<file path="src/rtl/instr_encoder.sv">
// MIPS instruction encoder feeding a 4-entry output FIFO with address tagging.
// Define ENC_FIELD_CHECK_EN to flag nonzero fields that the encoding forces to zero.
module instr_encoder (
  input  logic        clk,
  input  logic        reset_n,
  input  logic        flush,
  input  logic        in_valid,
  output logic        in_ready,
  input  logic [3:0]  op_sel,
  input  logic [4:0]  rs,
  input  logic [4:0]  rt,
  input  logic [4:0]  rd,
  input  logic [4:0]  shamt,
  input  logic [15:0] imm,
  input  logic [25:0] target,
  output logic        out_valid,
  input  logic        out_ready,
  output logic [31:0] out_word,
  output logic [31:0] out_addr,
  output logic [2:0]  count,
  output logic        err_illegal,
  output logic        err_field
);

  localparam logic [31:0] BASE_ADDR = 32'h0000_3000;

  logic [31:0] word_q [4];
  logic [31:0] word_d [4];
  logic [31:0] addr_q [4];
  logic [31:0] addr_d [4];
  logic [1:0]  rd_ptr_q, rd_ptr_d;
  logic [1:0]  wr_ptr_q, wr_ptr_d;
  logic [2:0]  count_q, count_d;
  logic [31:0] addr_cnt_q, addr_cnt_d;
  logic        err_illegal_q, err_illegal_d;
  logic        ready_en_q;

  logic [31:0] enc_word;
  logic        enc_legal;
  logic        field_bad;
  logic        accept;
  logic        push;
  logic        pop;

  // Unused fields are simply left out of the concatenation, which masks them.
  always_comb begin
    enc_word  = 32'h0;
    enc_legal = 1'b1;
    case (op_sel)
      4'd0:    enc_word = {6'h00, rs, rt, rd, 5'd0, 6'h21};
      4'd1:    enc_word = {6'h00, rs, rt, rd, 5'd0, 6'h23};
      4'd2:    enc_word = {6'h0D, rs, rt, imm};
      4'd3:    enc_word = {6'h23, rs, rt, imm};
      4'd4:    enc_word = {6'h2B, rs, rt, imm};
      4'd5:    enc_word = {6'h04, rs, rt, imm};
      4'd6:    enc_word = {6'h0F, 5'd0, rt, imm};
      4'd7:    enc_word = {6'h02, target};
      4'd8:    enc_word = {6'h03, target};
      4'd9:    enc_word = {6'h00, rs, 15'd0, 6'h08};
      4'd10:   enc_word = {6'h00, 5'd0, rt, rd, shamt, 6'h00};
      default: enc_legal = 1'b0;
    endcase
  end

`ifdef ENC_FIELD_CHECK_EN
  logic err_field_q, err_field_d;

  always_comb begin
    field_bad = 1'b0;
    case (op_sel)
      4'd0, 4'd1: field_bad = (shamt != 5'd0);
      4'd6:       field_bad = (rs != 5'd0);
      4'd9:       field_bad = (rt != 5'd0) || (rd != 5'd0) || (shamt != 5'd0);
      4'd10:      field_bad = (rs != 5'd0);
      default:    field_bad = 1'b0;
    endcase
  end

  always_comb begin
    err_field_d = err_field_q;
    if (flush)
      err_field_d = 1'b0;
    else if (push && field_bad)
      err_field_d = 1'b1;
  end

  always_ff @(posedge clk or negedge reset_n) begin
    if (!reset_n)
      err_field_q <= 1'b0;
    else
      err_field_q <= err_field_d;
  end

  assign err_field = err_field_q;
`else
  assign field_bad = 1'b0;
  assign err_field = 1'b0;
`endif

  // ready_en_q keeps the port closed on the first edge after reset release.
  assign in_ready  = ready_en_q && (count_q != 3'd4);
  assign accept    = in_valid && in_ready;
  assign push      = accept && enc_legal && !flush;
  assign pop       = out_valid && out_ready && !flush;

  assign out_valid   = (count_q != 3'd0);
  assign out_word    = word_q[rd_ptr_q];
  assign out_addr    = addr_q[rd_ptr_q];
  assign count       = count_q;
  assign err_illegal = err_illegal_q;

  always_comb begin
    word_d        = word_q;
    addr_d        = addr_q;
    rd_ptr_d      = rd_ptr_q;
    wr_ptr_d      = wr_ptr_q;
    count_d       = count_q;
    addr_cnt_d    = addr_cnt_q;
    err_illegal_d = err_illegal_q;
    if (flush) begin
      rd_ptr_d      = 2'd0;
      wr_ptr_d      = 2'd0;
      count_d       = 3'd0;
      addr_cnt_d    = BASE_ADDR;
      err_illegal_d = 1'b0;
    end else begin
      if (push) begin
        word_d[wr_ptr_q] = enc_word;
        addr_d[wr_ptr_q] = addr_cnt_q;
        wr_ptr_d         = wr_ptr_q + 2'd1;
        addr_cnt_d       = addr_cnt_q + 32'd4;
      end
      if (pop)
        rd_ptr_d = rd_ptr_q + 2'd1;
      count_d = count_q + {2'b00, push} - {2'b00, pop};
      if (accept && !enc_legal)
        err_illegal_d = 1'b1;
    end
  end

  always_ff @(posedge clk or negedge reset_n) begin
    if (!reset_n) begin
      for (int i = 0; i < 4; i++) begin
        word_q[i] <= 32'h0;
        addr_q[i] <= BASE_ADDR;
      end
      rd_ptr_q      <= 2'd0;
      wr_ptr_q      <= 2'd0;
      count_q       <= 3'd0;
      addr_cnt_q    <= BASE_ADDR;
      err_illegal_q <= 1'b0;
      ready_en_q    <= 1'b0;
    end else begin
      word_q        <= word_d;
      addr_q        <= addr_d;
      rd_ptr_q      <= rd_ptr_d;
      wr_ptr_q      <= wr_ptr_d;
      count_q       <= count_d;
      addr_cnt_q    <= addr_cnt_d;
      err_illegal_q <= err_illegal_d;
      ready_en_q    <= 1'b1;
    end
  end

endmodule

</file>
<file path="config.mk">
export PLATFORM = asap7
export DESIGN_NAME = instr_encoder
export DESIGN_NICKNAME = d
export VERILOG_FILES = /design/src/rtl/instr_encoder.sv
export SDC_FILE = /design/constraint.sdc
export NUM_CORES = 1
export LEC_CHECK = 0
export ABC_AREA = 0
export BUFFER_PORTS_ARGS = -buffer_cell BUFx3_ASAP7_75t_R
export CORE_AREA = 1 1 23.7 18.2
export CORNER = BC
export CTS_BUF_LIST = BUFx4_ASAP7_75t_R
export CTS_CLUSTER_SIZE = 12
export DETAILED_ROUTE_END_ITERATION = 6
export DIE_AREA = 0 0 24.7 19.2
export PLACE_DENSITY = 0.84
export SLEW_MARGIN = 20
export SYNTH_ARGS = -nofsm -noshare
export SYNTH_HDL_FRONTEND = slang
export SYNTH_SLANG_ARGS = --single-unit
</file>
<file path="constraint.sdc">
# times in ps, capacitances in fF
create_clock -name clk -period 530 [get_ports clk]
set_input_delay 79.5 -clock clk [delete_from_list [all_inputs] [get_ports clk]]
set_output_delay 79.5 -clock clk [all_outputs]
set_load 1 [all_outputs]
</file>
==> results.toml, run 1 <==
[status]
status = "finished, final reports clean"

[critical_path]
worstPathMaxFanout = 88
crit_arrival_ps = 331
cp-start-kind = "flip-flop"
crit_type = "reg2out"
end_kind = "output pin"
rr_worst_depth = 9
critical_path_required_ps = 451

[flow_run]
cap_violations = 0

[logic_synthesis]
netlist_instances = 1621
synth-seq-cells = 283
synth_area_um2 = 228
synth_warnings = 1
synth.area.top_cells = "DFFASRHQNx1, NAND2x1, OA21x2"
synth.distinct_cells = 37
ys_seq_area_frac = 0.471
yosysTopAreaCell = "DFFASRHQNx1"
ys.flop_type = "DFFASRHQNx1"
synth.top_cell.area_share = 0.471
syn_area_per_cell_um2 = 0.141
async_flop_share = 1.00

[sta]
drv_slew = 0
setup_viol = 0
layout_setup_ws_ps = 119
rsz0062_at_grt = "false"
fin_hold_ws_ps = 13.8
tightest_slew_ps = 298
fin_crit_ps = 411
max-slew-margin-rel = 0.0700
final_hold_viol_count = 0
setup_tns_ps = 0
fin_crit_sh = 0.775
fin_skew_ps = 5.84
max_freq_mhz = 2430

[floorplanning]
die-width_um = 24.7
start_util = 0.592
coreArea_um2 = 385
die_area_um2 = 474
fp.dieH_um = 19.2
row_count = 63
ios = 142

[clocking]
path_clk_slew_ps = 13
clock_path_buffers = 3
hold_buffers = 0
cts_root_buffer = "BUFx4"
clock_sinks = 283
insertion_delay_ps = 73
numCtsBuffers = 47
cts_resized = 0
cts_max_level = 2
post_cts.repair.setup_buffers = 0
cts_tree = "done"

[layout]
final_common_cell = "TIEHIx1"
nFillCells = 1979
drive_gt1_frac = 0.309
n_antenna_cell = 0
mostFrequentLayoutCells = "TIEHIx1, DFFASRHQNx1, NAND2x1"
syn_to_final_growth_pct = 11.7
fin_nets = 2041

[global_routing]
grt_usage = 0.116
first_global_vias = 14900
grt.overflow.total = 0
grt_pass1_wl_um = 7350
grt_max_degree = 112

[detailed_routing]
vias_per_cell = 7.59
drc = 0
drt-pass1-iter-count = 6
vias = 16100
post_drt_wl_per_cell_um = 2.14
drt_iter0_drc = 485
wl_um = 4550
ant_nets = 0

[power_and_ir_drop]
leakage_uw = 0.134
powerDensity_nw_per_um2 = 11100
ir_drop_v = 0.00384

[placed_design]
gp_congestion = 0.584
pre_cts_ws_ps = 140
dp_hpwl_um = 2920
io_buffers = 137

[hold_path]
hold_class = "in2async"
power breakdown:
group	switching (uW)	internal [uW]	leakage, uW
logic	492	652	0.0951
clock network	292	309	0.00557
registers	138	948	0.0335
cells by family after synthesis:
family,Yosys count,synth area share
xor gates and xnor gates,7,0.00493
other,2,0.000384
buffers and inverters,300,0.0811
DFF,283,0.471
adders and majority gates,3,0.00205
AOI/OAI and AO/OA,528,0.242
and+or+nand+nor,498,0.198
stage by stage:
step | cells | instance area, um^2 | util | power [uW]
6_report | 2126 | 255 | 0.661 | 2830
5_1_grt | 2126 | 255 | 0.661 | 2920
4_1_cts | 2126 | 255 | 0.661 | 2830
3_5_place_dp | 2046 | 247 | 0.642 | 2240
3_3_place_gp | 2046 | 247 | 0.642 | 2220
2_1_floorplan | 1907 | 240 | - | 1930
final cells by class:
cell class,count,area (um^2),share of cell area
Inverter,161,7.04,0.0277
Clock inverter,12,0.700,0.00275
Multi-Input combinational cell,1036,102,0.402
Timing Repair Buffer,152,13.9,0.0546
Tap cell,126,3.67,0.0144
Clock buffer,68,6.94,0.0273
Tie cell,288,12.6,0.0495
Sequential cell,283,107,0.421
per-layer routing:
layer	routed length, um	GRT usage
M7	0	0
M6	0	0
M5	168	0.0304
M4	616	0.0262
M3	2200	0.230
M2	1560	0.284
worst max-delay path, stage by stage (launching register included):
cell and delay, ps:
DFFASRHQNx1 54, BUFx6f 26, NAND2x1 42, OA211x2 25, AO21x1 13, BUFx3 13
sequential cells by signal, summed over array words and instances, names as in the netlist:
register and flops:
word_q 124, wr_ptr_q 2, rd_ptr_q 2, err_illegal 1, count 3, addr_cnt_q 30, ready_en_q 1, addr_q 120
cells in the mapped netlist, types with 12 or more instances:
| library cell | instances |
|---|---|
| DFFASRHQNx1 | 283 |
| OR4x1 | 14 |
| BUFx3 | 30 |
| NOR2x1 | 87 |
| OR2x2 | 12 |
| OA21x2 | 229 |
| AND2x2 | 41 |
| INVx1 | 161 |
| AOI21x1 | 24 |
| OA211x2 | 66 |
| AND3x1 | 21 |
| AO22x1 | 14 |
| AO21x1 | 165 |
| OR3x1 | 14 |
| NAND2x1 | 276 |
| BUFx2 | 95 |
worst paths after layout:
check	slack, ps	to	startpoint
max	119	out_addr[21]	rd_ptr_q[0]$_DFFE_PN0P_
min	14	addr_q[114]$_DFFE_PN0P_	reset_n
max reg2reg	193	count[2]$_DFF_PN0_	count[1]$_DFF_PN0_
min reg2reg	40	addr_q[46]$_DFFE_PN0P_	addr_q[46]$_DFFE_PN0P_
max in group asynchronous	338	addr_cnt_q[13]$_DFFE_PN1P_	reset_n
min in group clk	27	addr_cnt_q[14]$_DFFE_PN0P_	flush
Note: power is estimated with default switching activity, not from simulation.
==> run 2: changes to the inputs <==
CORE_AREA = 1 1 24.4 18.8   (was 1 1 23.7 18.2)
DIE_AREA = 0 0 25.4 19.8   (was 0 0 24.7 19.2)
PLACE_DENSITY = 0.83   (was 0.84)
clock period = 340 ps   (was 530 ps; I/O delays follow)
==> run 2 against run 1 <==
  * Die area grew 6.0%
  * Largest cell class unchanged
  * Clock-buffer cell count grew 2
  * Sequential power grew 55%
  * Worst hold slack lost 3.7 ps
  * Critical path depth grew 1
  * Register-to-register slack lost 170 ps
  * Critical endpoint is now out_addr[4]
  * Worst setup slack lost 120 ps
==> results.toml, run 2 (same netlist as run 1, synthesis figures left out) <==
[sta]
fin_skew_ps = 5.22
drv_slew = 0
max_freq_mhz = 2970
fin_crit_sh = 0.991
fin_crit_ps = 337
setup_viol = 0
tightest_slew_ps = 226
final_hold_viol_count = 0
max-slew-margin-rel = 0.292

[floorplanning]
die_area_um2 = 503
die-width_um = 25.4
row_count = 65
coreArea_um2 = 409
start_util = 0.557
fp.dieH_um = 19.8
ios = 142

[clocking]
cts_root_buffer = "BUFx4"
numCtsBuffers = 47
insertion_delay_ps = 73
cts_max_level = 2
clock_path_buffers = 3
clock_sinks = 283
path_clk_slew_ps = 14
cts_tree = "done"

[detailed_routing]
drt_iter0_drc = 300
ant_nets = 0
vias = 16100
drt-pass1-iter-count = 4
vias_per_cell = 7.45
drc = 0
post_drt_wl_per_cell_um = 2.16
wl_um = 4670

[status]
status = "finished, final reports clean"

[critical_path]
path_cells = "BUFx24 > BUFx12f > NAND2x1 > OA211x2 > AO21x1 > BUFx3"
end_kind = "output pin"
worst-r2r-setup-slack_ps = 23
worstPathMaxFanout = 65
slowest_delay_ps = 53
crit_type = "reg2out"
slowest_stage = "DFFASRHQNx1"
cp-start-kind = "flip-flop"
critical_path_required_ps = 289
crit_arrival_ps = 286

[power_and_ir_drop]
ir_drop_v = 0.00613
leakage_uw = 0.140
powerDensity_nw_per_um2 = 17300

[placed_design]
dp.cells = 2073
io_buffers = 137
gp_congestion = 0.572
place_area_um2 = 250
dp_hpwl_um = 3050

[global_routing]
grt_usage = 0.111
grt_pass1_wl_um = 7330
grt_max_degree = 147
grt.overflow.total = 0
first_global_vias = 14500

[layout]
nFillCells = 2106
n_antenna_cell = 0
fin_nets = 2073
mostFrequentLayoutCells = "TIEHIx1, DFFASRHQNx1, NAND2x1"
final_common_cell = "TIEHIx1"
syn_to_final_growth_pct = 13.7
multi_input_area_um2 = 103
layoutNonFillerInstCount = 2163
regArea_um2 = 107
drive_gt1_frac = 0.323
top_regs = "word_q x124, addr_q x120, addr_cnt_q x30"
fin_area_um2 = 259
regMostFlops = "word_q"
largest_reg_flops = 124

[hold_path]
hold_class = "in2reg"

[flow_run]
cap_violations = 0
## run 2: cell types whose count changed in the layout (fill, tap and decap cells not counted), sizes merged
| cell | previous run | this run |
|---|---|---|
| BUF | 220 | 254 |
| INV | 173 | 172 |
## run 2: where the power goes
group          internal, uW  leakage, uW  total [uW]  switching [uW]
logic                  1040        0.101        1830             785
clock network           494      0.00569         952             458
registers              1480       0.0335        1690             213
## run 2: worst paths after layout
path | end | from | cells after the start
setup / recovery | out_addr[4] | rd_ptr_q[0]$_DFFE_PN0P_ | 6
hold / removal | word_q[84]$_DFFE_PN0P_ | rt[4] | 3
setup reg to reg | addr_q[42]$_DFFE_PN0P_ | count[1]$_DFF_PN0_ | 6
hold reg to reg | addr_q[86]$_DFFE_PN0P_ | addr_q[86]$_DFFE_PN0P_ | 1
max in group asynchronous | word_q[117]$_DFFE_PN0P_ | reset_n | 4
min in group asynchronous | addr_q[83]$_DFFE_PN0P_ | reset_n | 3
## run 2: area by class of cell
cell class                      count  share of cell area
Sequential cell                   283               0.414
Multi-Input combinational cell   1036               0.397
Timing Repair Buffer              184              0.0686
Tie cell                          288              0.0486
Clock buffer                       70              0.0276
Inverter                          161              0.0272
Tap cell                          130              0.0146
Clock inverter                     11             0.00248
## run 2: stage by stage
step	hold WS [ps]	total power, uW	setup TNS, ps	setup WS (ps)	utilization
2_1_floorplan	25.2	3000	0	60.1	-
3_3_place_gp	39.3	3480	0	59.5	0.610
3_5_place_dp	39.9	3500	0	57.4	0.610
4_1_cts	0.581	4440	0	19.1	0.629
5_1_grt	5.76	4620	-2.83	-2.83	0.633
6_report	10.1	4470	0	3.21	0.633
## run 2: repair_timing
action                                 in CTS  in global routing
setup endpoints to repair                   0                 23
resized for setup                           0                  7
hold buffers                                2                  1
setup buffers                               0                  2
endpoints found under the hold margin      26                  2
## run 2: worst max-delay path: cells and delay by family, from the launching register on
kind	cells	cell delay, ps
buf+inv	3	76
flops	1	53
compound gates	2	34
simple gates	1	16
## run 2: routing by layer
layer | wire length, um | GRT usage
M6 | 0 | 0
M5 | 192 | 0.0308
M4 | 665 | 0.0244
M3 | 2200 | 0.214
M7 | 0 | 0
M2 | 1610 | 0.277
==> run 3: changes to the inputs <==
RECOVER_POWER = 50   (was unset)
==> run 3 against run 2 <==
  * Via count is 0.16% higher
  * Worst setup slack worse by 2.8 ps
  * Critical path depth decreased by 1
  * Critical endpoint is now out_addr[19]
  * Global-route usage stayed put
  * Design area decreased by 0.30%
  * Critical path type unchanged
  * Largest power group unchanged
  * Clock power about the same
==> results.toml, run 3 (same netlist as run 1, synthesis figures left out) <==
[status]
status = "finished, final reports clean"

[layout]
utilization = 0.631
regMostFlops = "word_q"
n_antenna_cell = 0
syn_to_final_growth_pct = 13.3
fin_nets = 2073
largest_reg_flops = 124
mostFrequentLayoutCells = "TIEHIx1, DFFASRHQNx1, NAND2x1"
final_common_cell = "TIEHIx1"
layoutNonFillerInstCount = 2163
drive_gt1_frac = 0.322
top_regs = "word_q x124, addr_q x120, addr_cnt_q x30"

[global_routing]
grt_usage = 0.111
first_global_vias = 14500
grt_max_degree = 147
grt_pass1_wl_um = 7330
grt.overflow.total = 0

[detailed_routing]
drt-pass1-iter-count = 4
vias = 16100
post_drt_wl_per_cell_um = 2.16
drt_iter0_drc = 355
vias_per_cell = 7.46
drc = 0
ant_nets = 0
wl_um = 4670

[critical_path]
crit_type = "reg2out"
crit_arrival_ps = 289
r2r-start = "count[1]$_DFF_PN0_"
r2r_end = "addr_q[42]$_DFFE_PN0P_"
slowest_delay_ps = 53
startpoint = "rd_ptr_q[0]$_DFFE_PN0P_"
critical_path_required_ps = 289
path_cells = "BUFx24 > BUFx16f > OA211x2 > AO21x1 > BUFx3"
crit_end = "out_addr[19]"
worst-path-stages = 5
crit_family = "buffers and inverters"
slowest_stage = "DFFASRHQNx1"
path_buf_inv = 3
worst-r2r-setup-slack_ps = 25
end_kind = "output pin"
cp-start-kind = "flip-flop"
rr_worst_depth = 6
worstPathMaxFanout = 65

[clocking]
cts_root_buffer = "BUFx4"
insertion_delay_ps = 74
numCtsBuffers = 47
path_clk_slew_ps = 14
clock_sinks = 283
cts_max_level = 2
clock_path_buffers = 3
cts_tree = "done"

[floorplanning]
die-width_um = 25.4
fp.dieH_um = 19.8
ios = 142
row_count = 65
start_util = 0.557
die_area_um2 = 503
coreArea_um2 = 409

[sta]
setup_viol = 0
setup_tns_ps = 0
fin_hold_ws_ps = 10.1
max_freq_mhz = 2940
tightest_slew_ps = 279
layout_setup_ws_ps = 0.363
final_hold_viol_count = 0
max-slew-margin-rel = 0.127
drv_slew = 0
fin_crit_sh = 0.999
fin_skew_ps = 5.38
fin_crit_ps = 340

[power_and_ir_drop]
powerDensity_nw_per_um2 = 17300
leakage_uw = 0.139
ir_drop_v = 0.00612

[hold_path]
hold_depth = 3
hold_class = "in2reg"

[placed_design]
dp_hpwl_um = 3050
dp.cells = 2073
io_buffers = 137
gp_congestion = 0.572
pre_cts_ws_ps = 57.4

[flow_run]
cap_violations = 0
## run 3: worst min-delay path, cell delays in order
cell    delay (ps)
BUFx3            9
AO22x1          17
OA21x2          18
## run 3: worst min-delay path by stage
stage,to,slack [ps],from
after global placement,addr_q[35]$_DFFE_PN0P_,39,addr_q[35]$_DFFE_PN0P_
after global routing,word_q[84]$_DFFE_PN0P_,6,rt[4]
after detailed placement,addr_q[86]$_DFFE_PN0P_,40,addr_q[86]$_DFFE_PN0P_
final,word_q[84]$_DFFE_PN0P_,10,rt[4]
after floorplan,addr_cnt_q[12]$_DFFE_PN1P_,25,reset_n
after CTS,addr_q[83]$_DFFE_PN0P_,0.6,reset_n
## run 3: repair_timing
| item | 4_1_cts | 5_1_grt |
|---|---|---|
| setup buffers | 0 | 2 |
| hold buffers | 2 | 1 |
| gates resized for setup | 0 | 7 |
| endpoints found under the hold margin | 26 | 2 |
| endpoints found under the setup margin | 0 | 23 |
## run 3: area by class of cell
class,count,area [um^2]
clock inverter,11,0.642
clock buffer,70,7.14
timing repair buffer,184,17.3
sequential,283,107
tie,288,12.6
multi-input combinational,1036,102
inverter,161,7.04
tap,130,3.79
fill,2117,151
## run 3: layer usage
| metal | GRT usage | routed length [um] | vias to the layer above |
|---|---|---|---|
| M3 | 0.214 | 2220 | 1312 |
| M5 | 0.0308 | 184 | 2 |
| M6 | 0 | 0 | 0 |
| M2 | 0.277 | 1590 | 8789 |
| M1 | - | - | 5860 |
| M4 | 0.0244 | 669 | 168 |
| M7 | 0 | 0 | - |
## run 3: through the flow
step	instance area, um^2	total power [uW]
6_report	258	4470
5_1_grt	258	4620
4_1_cts	257	4440
3_5_place_dp	250	3500
3_3_place_gp	250	3480
2_1_floorplan	240	3000
## run 3: where the power goes
group	switching, uW	internal [uW]	total (uW)	leakage (uW)
combinational	785	1040	1820	0.100
sequential	212	1480	1690	0.0335
clock	458	494	951	0.00569
total	1450	3010	4470	0.139
